<file path="src/rtl/twilight_fade_ctrl.sv">
// ============================================================================
// Module   : twilight_fade_ctrl
// Brief    : Frame-synchronous night/dawn/day/dusk fade sequencer that drives
//            the 8-bit fade_level consumed by the twilight background blender.
// Revision : 1.0 - initial release
// ============================================================================
`default_nettype none

module twilight_fade_ctrl #(
    parameter int STEP_FRAMES       = 2,
    parameter int STEP_SIZE         = 1,
    parameter int HOLD_NIGHT_FRAMES = 120,
    parameter int HOLD_DAY_FRAMES   = 120
) (
    input  logic       clk_pix,
    input  logic       rst,
    input  logic       frame_start,
    input  logic       enable,
    input  logic       skip,
    output logic [7:0] fade_level,
    output logic [1:0] phase,
    output logic       cycle_done
);

    localparam logic [1:0] c_NIGHT_HOLD = 2'd0;
    localparam logic [1:0] c_DAWN       = 2'd1;
    localparam logic [1:0] c_DAY_HOLD   = 2'd2;
    localparam logic [1:0] c_DUSK       = 2'd3;

    localparam int c_HOLD_MAX = (HOLD_NIGHT_FRAMES > HOLD_DAY_FRAMES) ? HOLD_NIGHT_FRAMES
                                                                      : HOLD_DAY_FRAMES;
    localparam int c_HOLD_W   = (c_HOLD_MAX > 1) ? $clog2(c_HOLD_MAX) : 1;
    localparam int c_DIV_W    = (STEP_FRAMES > 1) ? $clog2(STEP_FRAMES) : 1;

    localparam logic [c_HOLD_W-1:0] c_NIGHT_LAST = c_HOLD_W'(HOLD_NIGHT_FRAMES - 1);
    localparam logic [c_HOLD_W-1:0] c_DAY_LAST   = c_HOLD_W'(HOLD_DAY_FRAMES - 1);
    localparam logic [c_DIV_W-1:0]  c_DIV_LAST   = c_DIV_W'(STEP_FRAMES - 1);
    localparam logic [7:0]          c_STEP       = 8'(STEP_SIZE);

    logic [7:0]          r_fade;
    logic [1:0]          r_phase;
    logic                r_cycle_done;
    logic [c_HOLD_W-1:0] r_hold_cnt;
    logic [c_DIV_W-1:0]  r_div_cnt;

    logic       w_tick;
    logic       w_skip;
    logic [8:0] w_sum;
    logic [7:0] w_fade_up;
    logic [7:0] w_fade_dn;

    assign w_skip = skip & enable;
    assign w_tick = frame_start & enable & ~skip;

    // Ramp arithmetic saturates so the endpoints are always exactly 0 and 255.
    assign w_sum     = {1'b0, r_fade} + {1'b0, c_STEP};
    assign w_fade_up = w_sum[8] ? 8'hFF : w_sum[7:0];
    assign w_fade_dn = (r_fade > c_STEP) ? (r_fade - c_STEP) : 8'h00;

    always_ff @(posedge clk_pix) begin
        if (rst) begin
            r_fade       <= 8'h00;
            r_phase      <= c_NIGHT_HOLD;
            r_hold_cnt   <= '0;
            r_div_cnt    <= '0;
            r_cycle_done <= 1'b0;
        end else begin
            r_cycle_done <= 1'b0;
            if (w_skip) begin
                r_hold_cnt <= '0;
                r_div_cnt  <= '0;
                case (r_phase)
                    c_NIGHT_HOLD: r_phase <= c_DAWN;
                    c_DAWN: begin
                        r_fade  <= 8'hFF;
                        r_phase <= c_DAY_HOLD;
                    end
                    c_DAY_HOLD: r_phase <= c_DUSK;
                    default: begin
                        r_fade       <= 8'h00;
                        r_phase      <= c_NIGHT_HOLD;
                        r_cycle_done <= 1'b1;
                    end
                endcase
            end else if (w_tick) begin
                case (r_phase)
                    c_NIGHT_HOLD: begin
                        if (r_hold_cnt == c_NIGHT_LAST) begin
                            r_hold_cnt <= '0;
                            r_div_cnt  <= '0;
                            r_phase    <= c_DAWN;
                        end else begin
                            r_hold_cnt <= r_hold_cnt + 1'b1;
                        end
                    end
                    c_DAWN: begin
                        if (r_div_cnt == c_DIV_LAST) begin
                            r_div_cnt <= '0;
                            r_fade    <= w_fade_up;
                            if (w_fade_up == 8'hFF) begin
                                r_phase    <= c_DAY_HOLD;
                                r_hold_cnt <= '0;
                            end
                        end else begin
                            r_div_cnt <= r_div_cnt + 1'b1;
                        end
                    end
                    c_DAY_HOLD: begin
                        if (r_hold_cnt == c_DAY_LAST) begin
                            r_hold_cnt <= '0;
                            r_div_cnt  <= '0;
                            r_phase    <= c_DUSK;
                        end else begin
                            r_hold_cnt <= r_hold_cnt + 1'b1;
                        end
                    end
                    default: begin
                        if (r_div_cnt == c_DIV_LAST) begin
                            r_div_cnt <= '0;
                            r_fade    <= w_fade_dn;
                            if (w_fade_dn == 8'h00) begin
                                r_phase      <= c_NIGHT_HOLD;
                                r_hold_cnt   <= '0;
                                r_cycle_done <= 1'b1;
                            end
                        end else begin
                            r_div_cnt <= r_div_cnt + 1'b1;
                        end
                    end
                endcase
            end
        end
    end

    assign fade_level = r_fade;
    assign phase      = r_phase;
    assign cycle_done = r_cycle_done;

endmodule

`default_nettype wire
</file>
<file path="config.mk">
export PLATFORM = asap7
export DESIGN_NAME = twilight_fade_ctrl
export DESIGN_NICKNAME = d
export VERILOG_FILES = /design/src/rtl/twilight_fade_ctrl.sv
export SDC_FILE = /design/constraint.sdc
export NUM_CORES = 1
export LEC_CHECK = 0
export BUFFER_PORTS_ARGS = -buffer_cell BUFx4_ASAP7_75t_R
export CORE_ASPECT_RATIO = 1.75
export CORE_UTILIZATION = 59
export CORNER = WC
export DETAILED_ROUTE_END_ITERATION = 12
export PLACE_DENSITY = 0.87
export SLEW_MARGIN = 20
export SYNTH_ARGS = -nofsm -noshare
export SYNTH_HDL_FRONTEND = slang
export SYNTH_SLANG_ARGS = --single-unit
</file>
<file path="constraint.sdc">
# times in ps, capacitances in fF
create_clock -name clk_pix -period 640 [get_ports clk_pix]
set_clock_uncertainty 20 [all_clocks]
set_input_delay 32 -clock clk_pix [delete_from_list [all_inputs] [get_ports clk_pix]]
set_output_delay 32 -clock clk_pix [all_outputs]
set_load 1 [all_outputs]
</file>
# == After elaboration in Yosys (flattened, before gate mapping) ==
# Index checks and enable logic that the tools add are counted.
# totals
output_inout_bits,11
inputBits,5
elab_cells,75
register_bits,19
# op_classes
magnitude_cmp,1
muxes,33
addsub,4
bitwise,4
eq_ne,13
reduce_logical,15
# op_table
operator,count
$mux W8,6
$mux W7,5
$pmux W8 S2,2
$mux W2,8
$pmux W7 S2,1
$ne A3 B3 Y1 const B,4
$pmux W2 S3,2
$add A8 B1 Y9 const B,1
$mux W1,9
$eq A8 B8 Y1 const B,1
$gt A8 B1 Y1 const B,1
$logic_not A8 Y1,1
$ne A2 B2 Y1 const B,4
$sub A8 B1 Y8 const B,1
$add A7 B1 Y7 const B,1
$eq A7 B7 Y1 const B,1
$reduce_and A7 Y1,1
$reduce_bool A2 Y1,3
$reduce_and A5 Y1,1
$reduce_bool A5 Y1,1
$reduce_and A4 Y1,1
$reduce_bool A4 Y1,1
$reduce_or A2 Y1,2
$and A1 B1 Y1,3
9 further kinds,9

# == Logic depth before layout (Yosys ltp) ==
# Gate-level depths: netlist (run 1).
# depth
word_depth,8
ltp_mapped,8
ltp_nobuf,6

# == Worst setup path after synthesis (run 1) ==
# OpenSTA, ideal clock, no wires.
# synth_timing
path_kind,register to register
from,register r_fade[1] (netlist: fade_level[1])
to,register r_hold_cnt[3]
period_less_slack_ps,506.5
path_slack_ps,133.5
required_time_ps,591.7
t_arrival_ps,458.3
n_path_buf,2
path_stages_with_launch,9
cell_sequence,DFFHQNx1 BUFx6f OR4x2 OR4x1 INVx1 OA21x2 BUFx2 AND5x1 OA21x2
# synth_between
elab_chain_len,5
# synth_rtl
item,line_no,rtl
from (decl),40,logic [7:0] r_fade;
from (signal assigned),99,r_fade <= w_fade_up;
from (signal assigned),120,r_fade <= w_fade_dn;
"$add A8 B1 Y9, or another cell as far along",56,"assign w_sum = {1'b0, r_fade} + {1'b0, c_STEP};"
"$mux W8, on equally long branches","57, 58",
$eq A8 B8 Y1 or $logic_not A8 Y1 (tied branches),"100, 121",
$ne A2 B2 Y1 (no line) or $reduce_bool A3 Y1 (tied branches),-,
$reduce_and A5 Y1 (no line) (*),-,
to (signal assigned),93,r_hold_cnt <= r_hold_cnt + 1'b1;
to (signal assigned),114,r_hold_cnt <= r_hold_cnt + 1'b1;
to (decl),43,logic [c_HOLD_W-1:0] r_hold_cnt;
# Mark *: on every way between the ends. The rest lies on a longest branch, timed or not.
# A chain may end at the register's enable or synchronous reset.

# == Final worst setup path (run 1) ==
# layout_timing
from,register r_fade[1] (netlist: fade_level[1])
to,register r_fade[6] (netlist: fade_level[6])
# layout_between
elab_chain_len,6
# layout_rtl
item,line_no,rtl
"$sub A8 B1 Y8, or another cell as far along",58,assign w_fade_dn = (r_fade > c_STEP) ? (r_fade - c_STEP) : 8'h00;
"$mux W8, on equally long branches","58, 57",
"$mux W8, on equally long branches","118, 97",
$pmux W8 S2 (*),86,case (r_phase)
$mux W8 (*),85,end else if (w_tick) begin
$mux W8 (*),69,if (w_skip) begin
# Mark *: on every way between the ends. The rest lies on a longest branch, timed or not. The select of a mux whose other input is x is not followed.

==> results_dict.tcl, run 1 <==
set metrics [dict create \
    n_antenna_cell 0 \
    hp-class "in -> reg" \
    slew_headroom_pct 59.1 \
    overflow 0 \
    cp-endpoint "fade_level[6]" \
    max_freq_mhz 1880 \
    powerDensity_nw_per_um2 2590 \
    grt_usage_pct 8.40 \
    antenna_left 0 \
    power_uw 64.1 \
    grt_pass1_wl_um 720 \
    maxUsedRoutingLayer "M5" \
    boundaryPins 16 \
    viasPerCell 6.53 \
    yosysTopAreaCellShare_pct 25.1 \
    yosys.area_share.simple_pct 29.7 \
    fp.dieH_um 10.1 \
    grt_max_degree 14 \
    cts.sinks 19 \
    worst_setup_path_end_kind "register" \
    post-route-period-util_pct 83.0 \
    first_pass_iters 3 \
    critPathLaunchType "register" \
    m3_length_um 253 \
    place_area_um2 24.1 \
    internal_power_uw 45.3 \
    core_um2 35.9 \
    syn_area_per_cell_um2 0.117 \
    min_period_ps 531 \
    m2_length_um 125 \
    synth_seq_cells 19 \
    cts_buffer_depth 2 \
    ys_seq_area_share_pct 25.1 \
    seqPwrFrac_pct 46.6 \
    dieArea_um2 66.7 \
    multi_input_area_um2 14.1 \
    synthAdderAreaFrac_pct 0 \
    syn-num-nets 193 \
    worstSetupStartpoint "fade_level[1]" \
    cts_tree "done" \
    power.clock.fraction_pct 28.1 \
    hold_viol 0 \
    die_w_um 6.62 \
    grt_pass1_vias 1662 \
    synth_area_um2 22.0 \
    cts_buffers 3 \
    regToRegStartpoint "fade_level[1]" \
    worstPathRequired_ps 670 \
    netlist_instances 188 \
    synth.area.top_cells "DFFHQNx1, AOI211x1, AOI21x1, OA21x2, AO21x1" \
    drc 0 \
    area_delta_synth_final_pct 12.4 \
    drt-initial-drc-count 64 \
    worstMarginPinSlew_ps 131 \
    post_cts.repair.setup_buffers 0 \
    cp_max_fo 11 \
    timing.rr.end "fade_level[6]" \
    wire_per_inst_um 1.64 \
    final_nets 204 \
    row_count 29 \
    clkTransAtPathRegs_ps 57 \
    synthXorXnorAreaFrac_pct 3.64 \
    sw_frac_of_total_pct 28.8 \
    io_buffers 15 \
    irDropWorstVdd_uv 1110 \
    hold_slack_ps 1.68 \
    slew_viol_final 0 \
    r2r_cells 6 \
    leakagePower_uw 0.329 \
    setup-tns-final_ps 0 \
    initial_core_util_pct 61.3 \
    rsz0062_at_grt "no" \
    register_area_um2 5.54 \
    cap_violations 0 \
    root_buffer "BUFx2" \
    fill_cells 183 \
    setup_viol 0 \
    synthDistinctLibCells 34 \
    clkLatencyLatePin_ps 71 \
    final_area_um2 24.8 \
    p_switching_uw 18.4 \
    comb_power_share_pct 25.3 \
    gp_congestion 0.551 \
    final_layout_size_suffix_gt1_share_pct 37.4 \
    hpwl_um 331 \
    synth.largest_area_cell "DFFHQNx1" \
    m4_length_um 23 \
    rrSetupSlack_ps 109 \
    hold_depth 3 \
    vias 1672 \
    status "finished, final reports clean" \
    synth_warnings 1 \
    critPathArrivalTime_ps 561 \
    critPathKind "reg -> reg" \
    cts_max_level 1 \
    synth_compound_area_share_pct 30.6 \
    synth_comb_area_leader "compound AO/OA/AOI/OAI gates" \
    utilization_pct 68.9 \
    wl_um 421 \
]
==> layout by cell type, fill, tap and decap left out, drive strengths merged <==
master and count:
AND2 9, AND3 9, AND4 6, AND5 2
AO21 12, AO221 1, AO31 1, AO32 1
AOI21 10, AOI211 8, BUF 25, DFFHQN 19
INV 24, NAND2 12, NAND3 1, NOR2 6
OA21 11, OA211 9, OA31 1, OAI21 2
OR2 7, OR3 8, OR4 7, OR5 2
XNOR2 4, XOR2 1
==> Yosys cell counts <==
library cell	count
OR3x1	8
NOR2x1	6
DFFHQNx1	19
OR4x1	4
AO32x1	1
AOI211x1	8
AO221x1	1
INVx1	23
OAI21x1	2
AND2x2	8
OA211x2	9
OA21x2	11
OR5x1	1
OR4x2	3
AND4x1	5
AO21x1	12
BUFx3	4
OA31x2	1
AOI21x1	10
NAND2x1	12
INVx2	1
BUFx6f	2
XOR2x2	1
NAND3x1	1
BUFx2	8
AO31x2	1
AND4x2	1
AND5x1	2
AND2x4	1
BUFx4f	1
AND3x1	9
OR2x2	7
OR5x2	1
XNOR2x2	4
==> worst min-delay path by stage <==
stage / start / to / slack [ps]
after floorplan: enable / phase[0] / 48
after detailed placement: rst / fade_level[0] / 59
after global placement: rst / fade_level[0] / 58
after CTS: skip / phase[0] / 0.1
after global routing: skip / phase[0] / 0.7
final: skip / phase[0] / 2
==> worst max-delay path: stages, from the launching register on <==
cell and delay, ps:
DFFHQNx1 135, OR5x2 112, OR4x1 71, OA211x2 58, OR3x1 44, OA211x2 49
AOI211x1 22
==> registers in the layout (all words and copies together), names as in the netlist <==
| register | cells |
|---|---|
| cycle_done | 1 |
| fade_level | 8 |
| phase | 2 |
| r_div_cnt | 1 |
| r_hold_cnt | 7 |
==> per-stage QoR <==
stage / std cells / setup slack, ps
floorplan: 188 / 133
global route: 256 / 95.5
detailed placement: 248 / 119
finish: 256 / 109
CTS: 256 / 112
global placement: 248 / 125
==> area by class of cell <==
| cell class | instances | area share (%) |
|---|---|---|
| Clock buffer | 4 | 1.71 |
| Timing Repair Buffer | 21 | 7.95 |
| Multi-Input combinational cell | 130 | 56.9 |
| Tap cell | 58 | 6.83 |
| Inverter | 24 | 4.30 |
| Sequential cell | 19 | 22.4 |
==> kinds of logic (layout without fill, tap and decap cells) <==
logic type	count (synthesis)	after routing
simple gates	69	69
buf+inv	39	49
xor+xnor	5	5
compound gates	56	56
flops	19	19
==> metal layers <==
metal / GRT usage, % / vias up
M7: 0 / -
M6: 0 / 0
M5: 3.21 / 0
M4: 1.42 / 17
M3: 20.3 / 81
M2: 15.0 / 895
M1: - / 679
==> power groups by stage <==
stage	logic [uW]	registers (uW)	clock network, uW
after global routing	17.0	29.9	18.9
final	16.2	29.9	18.0
after detailed placement	15.8	31.0	0
after floorplan	14.5	30.1	0
after CTS	16.2	29.8	18.0
after global placement	15.7	31.0	0
==> timing repair <==
action / CTS / global route
gates resized for setup: 0 / 0
hold buffers: 4 / 0
endpoints found under the hold margin: 10 / 0
No activity file was read; power rests on OpenSTA's default activity.
==> inputs of run 2 (changes only) <==
Settings changed: ABC_AREA set to 1, CORE_UTILIZATION 59 to 54, PLACE_DENSITY 0.87 to 0.84.
Clock period 640 ps to 440 ps, I/O delays scaled along.
==> run 2 against run 1 <==
Power rose by 44%. Final area up 20%. Clock-buffer cell count unchanged. Critical path depth grew 5. The run now ends with setup timing unresolved. Largest power group unchanged. First-iteration DRC count is 61% lower. Sequential power up 43%. Largest cell class unchanged. Flip-flop and latch count unchanged. Non-clock buffer count up 38. Die area rose by 10%. Clock power is 8% higher.
==> results_dict.tcl, run 2 <==
set metrics [dict create \
    status "finished with violations" \
    violations "setup timing" \
    grt_pass1_vias 1809 \
    hold_start "skip" \
    p_switching_uw 28.7 \
    dieArea_um2 73.5 \
    multi_input_area_um2 15.5 \
    hp-class "in -> reg" \
    final_nets 263 \
    ys.flop_type "DFFHQNx1" \
    viasPerCell 5.89 \
    final_layout_size_suffix_gt1_share_pct 42.4 \
    clkLatencyLatePin_ps 68 \
    powerDensity_nw_per_um2 3090 \
    leakagePower_uw 0.429 \
    synth_common_cells "INVx1, DFFHQNx1, OAI21x1, NOR2x1, AO21x1" \
    comb_power_share_pct 32.7 \
    power.clock.fraction_pct 21.0 \
    synth_seq_cells 19 \
    cts.sinks 19 \
    worstPathRequired_ps 466 \
    drc 0 \
    synth_warnings 1 \
    r2r_cells 11 \
    setup-tns-final_ps -224 \
    rrSetupSlack_ps -28 \
    grt_usage_pct 7.95 \
    grt_pass1_wl_um 746 \
    wire_per_inst_um 1.46 \
    regToRegStartpoint "fade_level[0]" \
    slew_headroom_pct 66.1 \
    ys_seq_area_share_pct 24.2 \
    hold_viol 0 \
    yosysTopAreaCellShare_pct 24.2 \
    n_antenna_cell 0 \
    power_uw 92.1 \
    internal_power_uw 62.9 \
    max_freq_mhz 2140 \
    synth.area.top_cells "DFFHQNx1, OAI21x1, AOI21x1, XOR2x2, INVx1" \
    syn-num-nets 205 \
    synth_area_um2 22.9 \
    vias 1878 \
    yosys.cell_count.top_type "INVx1" \
    worst_setup_path_end_kind "register" \
    row_count 31 \
    holdPathEnd "r_div_cnt" \
    irDropWorstVdd_uv 1710 \
    min_period_ps 468 \
    hold_slack_ps 21.5 \
    root_buffer "BUFx2" \
    critPathKind "reg -> reg" \
    register_area_um2 5.54 \
    setup_viol 9 \
    worstMarginPinSlew_ps 109 \
    cap_violations 0 \
    syn_area_per_cell_um2 0.115 \
    critPathArrivalTime_ps 494 \
    initial_core_util_pct 56.3 \
    synthDistinctLibCells 27 \
    largest_reg_flops 8 \
    core_um2 40.7 \
    netlist_instances 200 \
    clkTransAtPathRegs_ps 50 \
    timing.rr.end "r_hold_cnt[2]" \
    cts_buffers 3 \
    cts_buffer_depth 2 \
    drt-initial-drc-count 25 \
    cts_tree "done" \
    overflow 0 \
    final_common_cell "BUFx2" \
    fin_ws_ps -27.9 \
    cp_max_fo 6 \
    critPathLaunchType "register" \
    post-route-period-util_pct 106 \
    synth.largest_area_cell "DFFHQNx1" \
    hpwl_um 383 \
    sw_frac_of_total_pct 31.2 \
    area_delta_synth_final_pct 30.1 \
    slew_viol_final 0 \
    fill_cells 217 \
    antenna_left 0 \
    io_buffers 15 \
    die_w_um 6.92 \
    grt_max_degree 11 \
    gp_congestion 0.531 \
    final_cell_mix "BUFx2, INVx1, DFFHQNx1, OAI21x1" \
    boundaryPins 16 \
    hold_depth 5 \
    first_pass_iters 2 \
    seqPwrFrac_pct 46.3 \
    postSynth.asyncResetShare_pct 0 \
    rsz0062_at_grt "yes" \
    cts_max_level 1 \
    fp.dieH_um 10.6 \
    wl_um 467 \
]
## run 2: final cells by class
type	instances	share of cell area, %
Multi-Input combinational cell	140	52.1
Clock buffer	4	0.978
Timing Repair Buffer	59	16.8
Tap cell	62	6.07
Sequential cell	19	18.6
Inverter	35	5.43
## run 2: timing repair
action / 4_1_cts / 5_1_grt
hold endpoints to repair: 7 / 0
setup endpoints to repair: 10 / 14
cloned: 0 / 0
hold buffers: 3 / 0
setup buffers: 0 / 5
gates resized for setup: 8 / 8
pin swaps: 11 / 7
## run 2: stage by stage
| step | worst slack [ps] | cells | utilization (%) | cell area, um^2 |
|---|---|---|---|---|
| global route | -46.3 | 319 | 73.3 | 29.8 |
| global placement | -17.1 | 307 | 69.7 | 28.4 |
| detailed placement | -21.6 | 307 | 69.7 | 28.4 |
| finish | -27.9 | 319 | 73.3 | 29.8 |
| CTS | -28.2 | 314 | 71.8 | 29.2 |
| floorplan | -83.8 | 200 | - | 22.9 |
## run 2: worst max-delay path by stage
stage	startpoint	endpoint	slack (ps)	cells past startpoint
6_report	fade_level[0]	r_hold_cnt[2]	-28	11
5_1_grt	fade_level[0]	r_hold_cnt[1]	-46	12
4_1_cts	fade_level[2]	r_hold_cnt[2]	-28	10
3_5_place_dp	fade_level[0]	phase[1]	-22	11
3_3_place_gp	fade_level[3]	r_hold_cnt[4]	-17	10
2_1_floorplan	fade_level[0]	r_hold_cnt[0]	-84	11
## run 2: power groups by stage
stage	clock (uW)	sequential (uW)	combinational, uW
after floorplan	0	44.3	20.9
after global placement	0	44.4	27.3
after detailed placement	0	44.4	27.6
after CTS	19.5	42.6	28.6
after global routing	20.5	42.8	31.3
final	19.4	42.7	30.1
## run 2: cell families after synthesis
logic type / Yosys count / synth area share (%)
flip-flops: 19 / 24.2
XOR/XNOR: 10 / 7.00
AND/OR/NAND/NOR: 69 / 29.4
buffers and inverters: 41 / 9.55
AO/OA/AOI/OAI: 61 / 29.9
## run 2: routing by layer
metal  wire, um  GRT usage [%]
M2          138           12.4
M3          292           21.1
M4           21           1.06
M5           15           3.02
M6            0              0
M7            0              0
## run 2: critical path: stages, from the launching register on
cell,delay [ps]
DFFHQNx1,105
NOR2x2,36
NAND2x2,24
BUFx3,32
XOR2x2,50
AOI21x1,17
NOR2x1,24
AOI21x1,32
NOR2x2,36
BUFx3,38
NAND2x1,14
AOI21x1,17
==> inputs of run 3 (changes only) <==
Settings changed: CORE_ASPECT_RATIO 1.75 to unset.
==> run 3 against run 2 <==
Cell count is 6.3% lower. Global-route usage is 0.15 points higher. Non-clock buffer count is 4 lower. Die area is 1.4% lower. Combinational power is 1% lower. Sequential power hardly changed. Final area is 2.7% lower. Maximum frequency hardly changed. Via count is 5.2% lower. Critical path type unchanged. The run still ends with setup timing unresolved. Hold slack worse by 3.0 ps. Setup slack worse by 0.14 ps. First-iteration DRC count is 80% lower.
==> results_dict.tcl, run 3 (synthesis gave the netlist of run 2 again) <==
set metrics [dict create \
    crit_family "simple AND/OR/NAND/NOR gates" \
    hold_slack_ps 18.4 \
    grt_usage_pct 8.10 \
    dieArea_um2 72.5 \
    antenna_left 0 \
    wire_per_inst_um 1.42 \
    worstMarginPinSlew_ps 100 \
    critPathKind "reg -> reg" \
    boundaryPins 16 \
    largest_reg_flops 8 \
    worstPathRequired_ps 470 \
    critPathLaunchType "register" \
    hpwl_um 351 \
    cp_common_cell "NOR2x2" \
    fp.dieH_um 8.51 \
    rsz0062_at_grt "yes" \
    clkTransAtPathRegs_ps 55 \
    regToRegStartpoint "fade_level[2]" \
    io_buffers 15 \
    root_buffer "BUFx2" \
    slew_headroom_pct 68.7 \
    hold_start "rst" \
    status "finished with violations" \
    drt-initial-drc-count 5 \
    min_period_ps 468 \
    crit_chain "BUFx3 -> INVx3 -> NAND2x2 -> INVx3 -> NAND2x2 -> NOR2x2 -> AOI21x1 -> NOR2x1 -> AOI21x1 -> NOR2x2 -> OA21x2 -> NOR2x2" \
    critPathBufInv 3 \
    clkLatencyLatePin_ps 69 \
    cts_tree "done" \
    final_nets 259 \
    critPathSlowestCell "DFFHQNx1" \
    critPathArrivalTime_ps 498 \
    slew_viol_final 0 \
    cts_max_level 1 \
    post-route-period-util_pct 106 \
    setup_viol 11 \
    max_freq_mhz 2140 \
    initial_core_util_pct 56.9 \
    gp_congestion 0.506 \
    die_w_um 8.51 \
    grt_pass1_wl_um 733 \
    place_ws_ps -23.1 \
    final_common_cell "BUFx2" \
    cp_max_fo 6 \
    grt_pass1_vias 1694 \
    worst_setup_path_end_kind "register" \
    setup-tns-final_ps -253 \
    place_area_um2 27.8 \
    wl_um 426 \
    m2_length_um 183 \
    viasPerCell 5.96 \
    drc 0 \
    cts.sinks 19 \
    utilization_pct 72.1 \
    hp-class "in -> reg" \
    m4_length_um 41 \
    n_antenna_cell 0 \
    first_pass_iters 2 \
    fin_ws_ps -28.1 \
    cts_buffers 3 \
    powerDensity_nw_per_um2 3400 \
    violations "setup timing" \
    maxUsedRoutingLayer "M5" \
    hold_viol 0 \
    cap_violations 0 \
    worstSetupStartpoint "fade_level[2]" \
    overflow 0 \
    irDropWorstVdd_uv 1560 \
    final_cell_mix "BUFx2, INVx1, DFFHQNx1, OAI21x1" \
    final_layout_size_suffix_gt1_share_pct 40.3 \
    m3_length_um 192 \
    core_um2 40.2 \
    area_delta_synth_final_pct 26.6 \
    final_area_um2 29.0 \
    vias 1781 \
    cpPeakStageDelay_ps 102 \
    cts_buffer_depth 2 \
    leakagePower_uw 0.419 \
    row_count 23 \
    grt_max_degree 12 \
]
run 3: where the power goes:
| group | switching, uW | internal, uW |
|---|---|---|
| registers | 1.06 | 41.5 |
| clock network | 13.3 | 13.0 |
| logic | 15.1 | 14.2 |
| total | 29.4 | 68.7 |
run 3: path summary, 6_finish.rpt:
path,cells past startpoint,end,slack (ps)
worst max register to register,12,r_hold_cnt[3],-28
worst min-delay path,5,fade_level[6],18
worst max-delay path,12,r_hold_cnt[3],-28
worst min register to register,3,r_hold_cnt[2],89
run 3: worst min-delay path: cells and delay by family:
family | cells | cell delay, ps
buffers and inverters | 3 | 78
AO/OA/AOI/OAI | 2 | 37
run 3: through the flow:
stage | power [uW] | std cells
final | 98.6 | 299
after global routing | 101 | 299
after CTS | 98.0 | 297
after detailed placement | 72.4 | 288
after global placement | 72.1 | 288
after floorplan | 65.2 | 200
run 3: area by class of cell:
class                      instances  area, um^2
timing repair buffer              55        4.68
multi-input combinational        140        15.4
clock buffer                       4       0.423
sequential                        19        5.54
inverter                          35        1.60
tap                               46        1.34
fill                             196        11.2
run 3: repair_timing:
item	4_1_cts	5_1_grt
endpoints found under the hold margin	9	0
setup buffers	2	2
gates resized for setup	4	3
hold buffers	3	0
endpoints found under the setup margin	10	15
pin swaps	5	5
run 3: layer usage:
layer	track usage [%]	vias to the layer above
M4	1.85	10
M6	0	0
M5	1.75	0
M3	15.1	79
M1	-	760
M7	0	-
M2	20.6	932
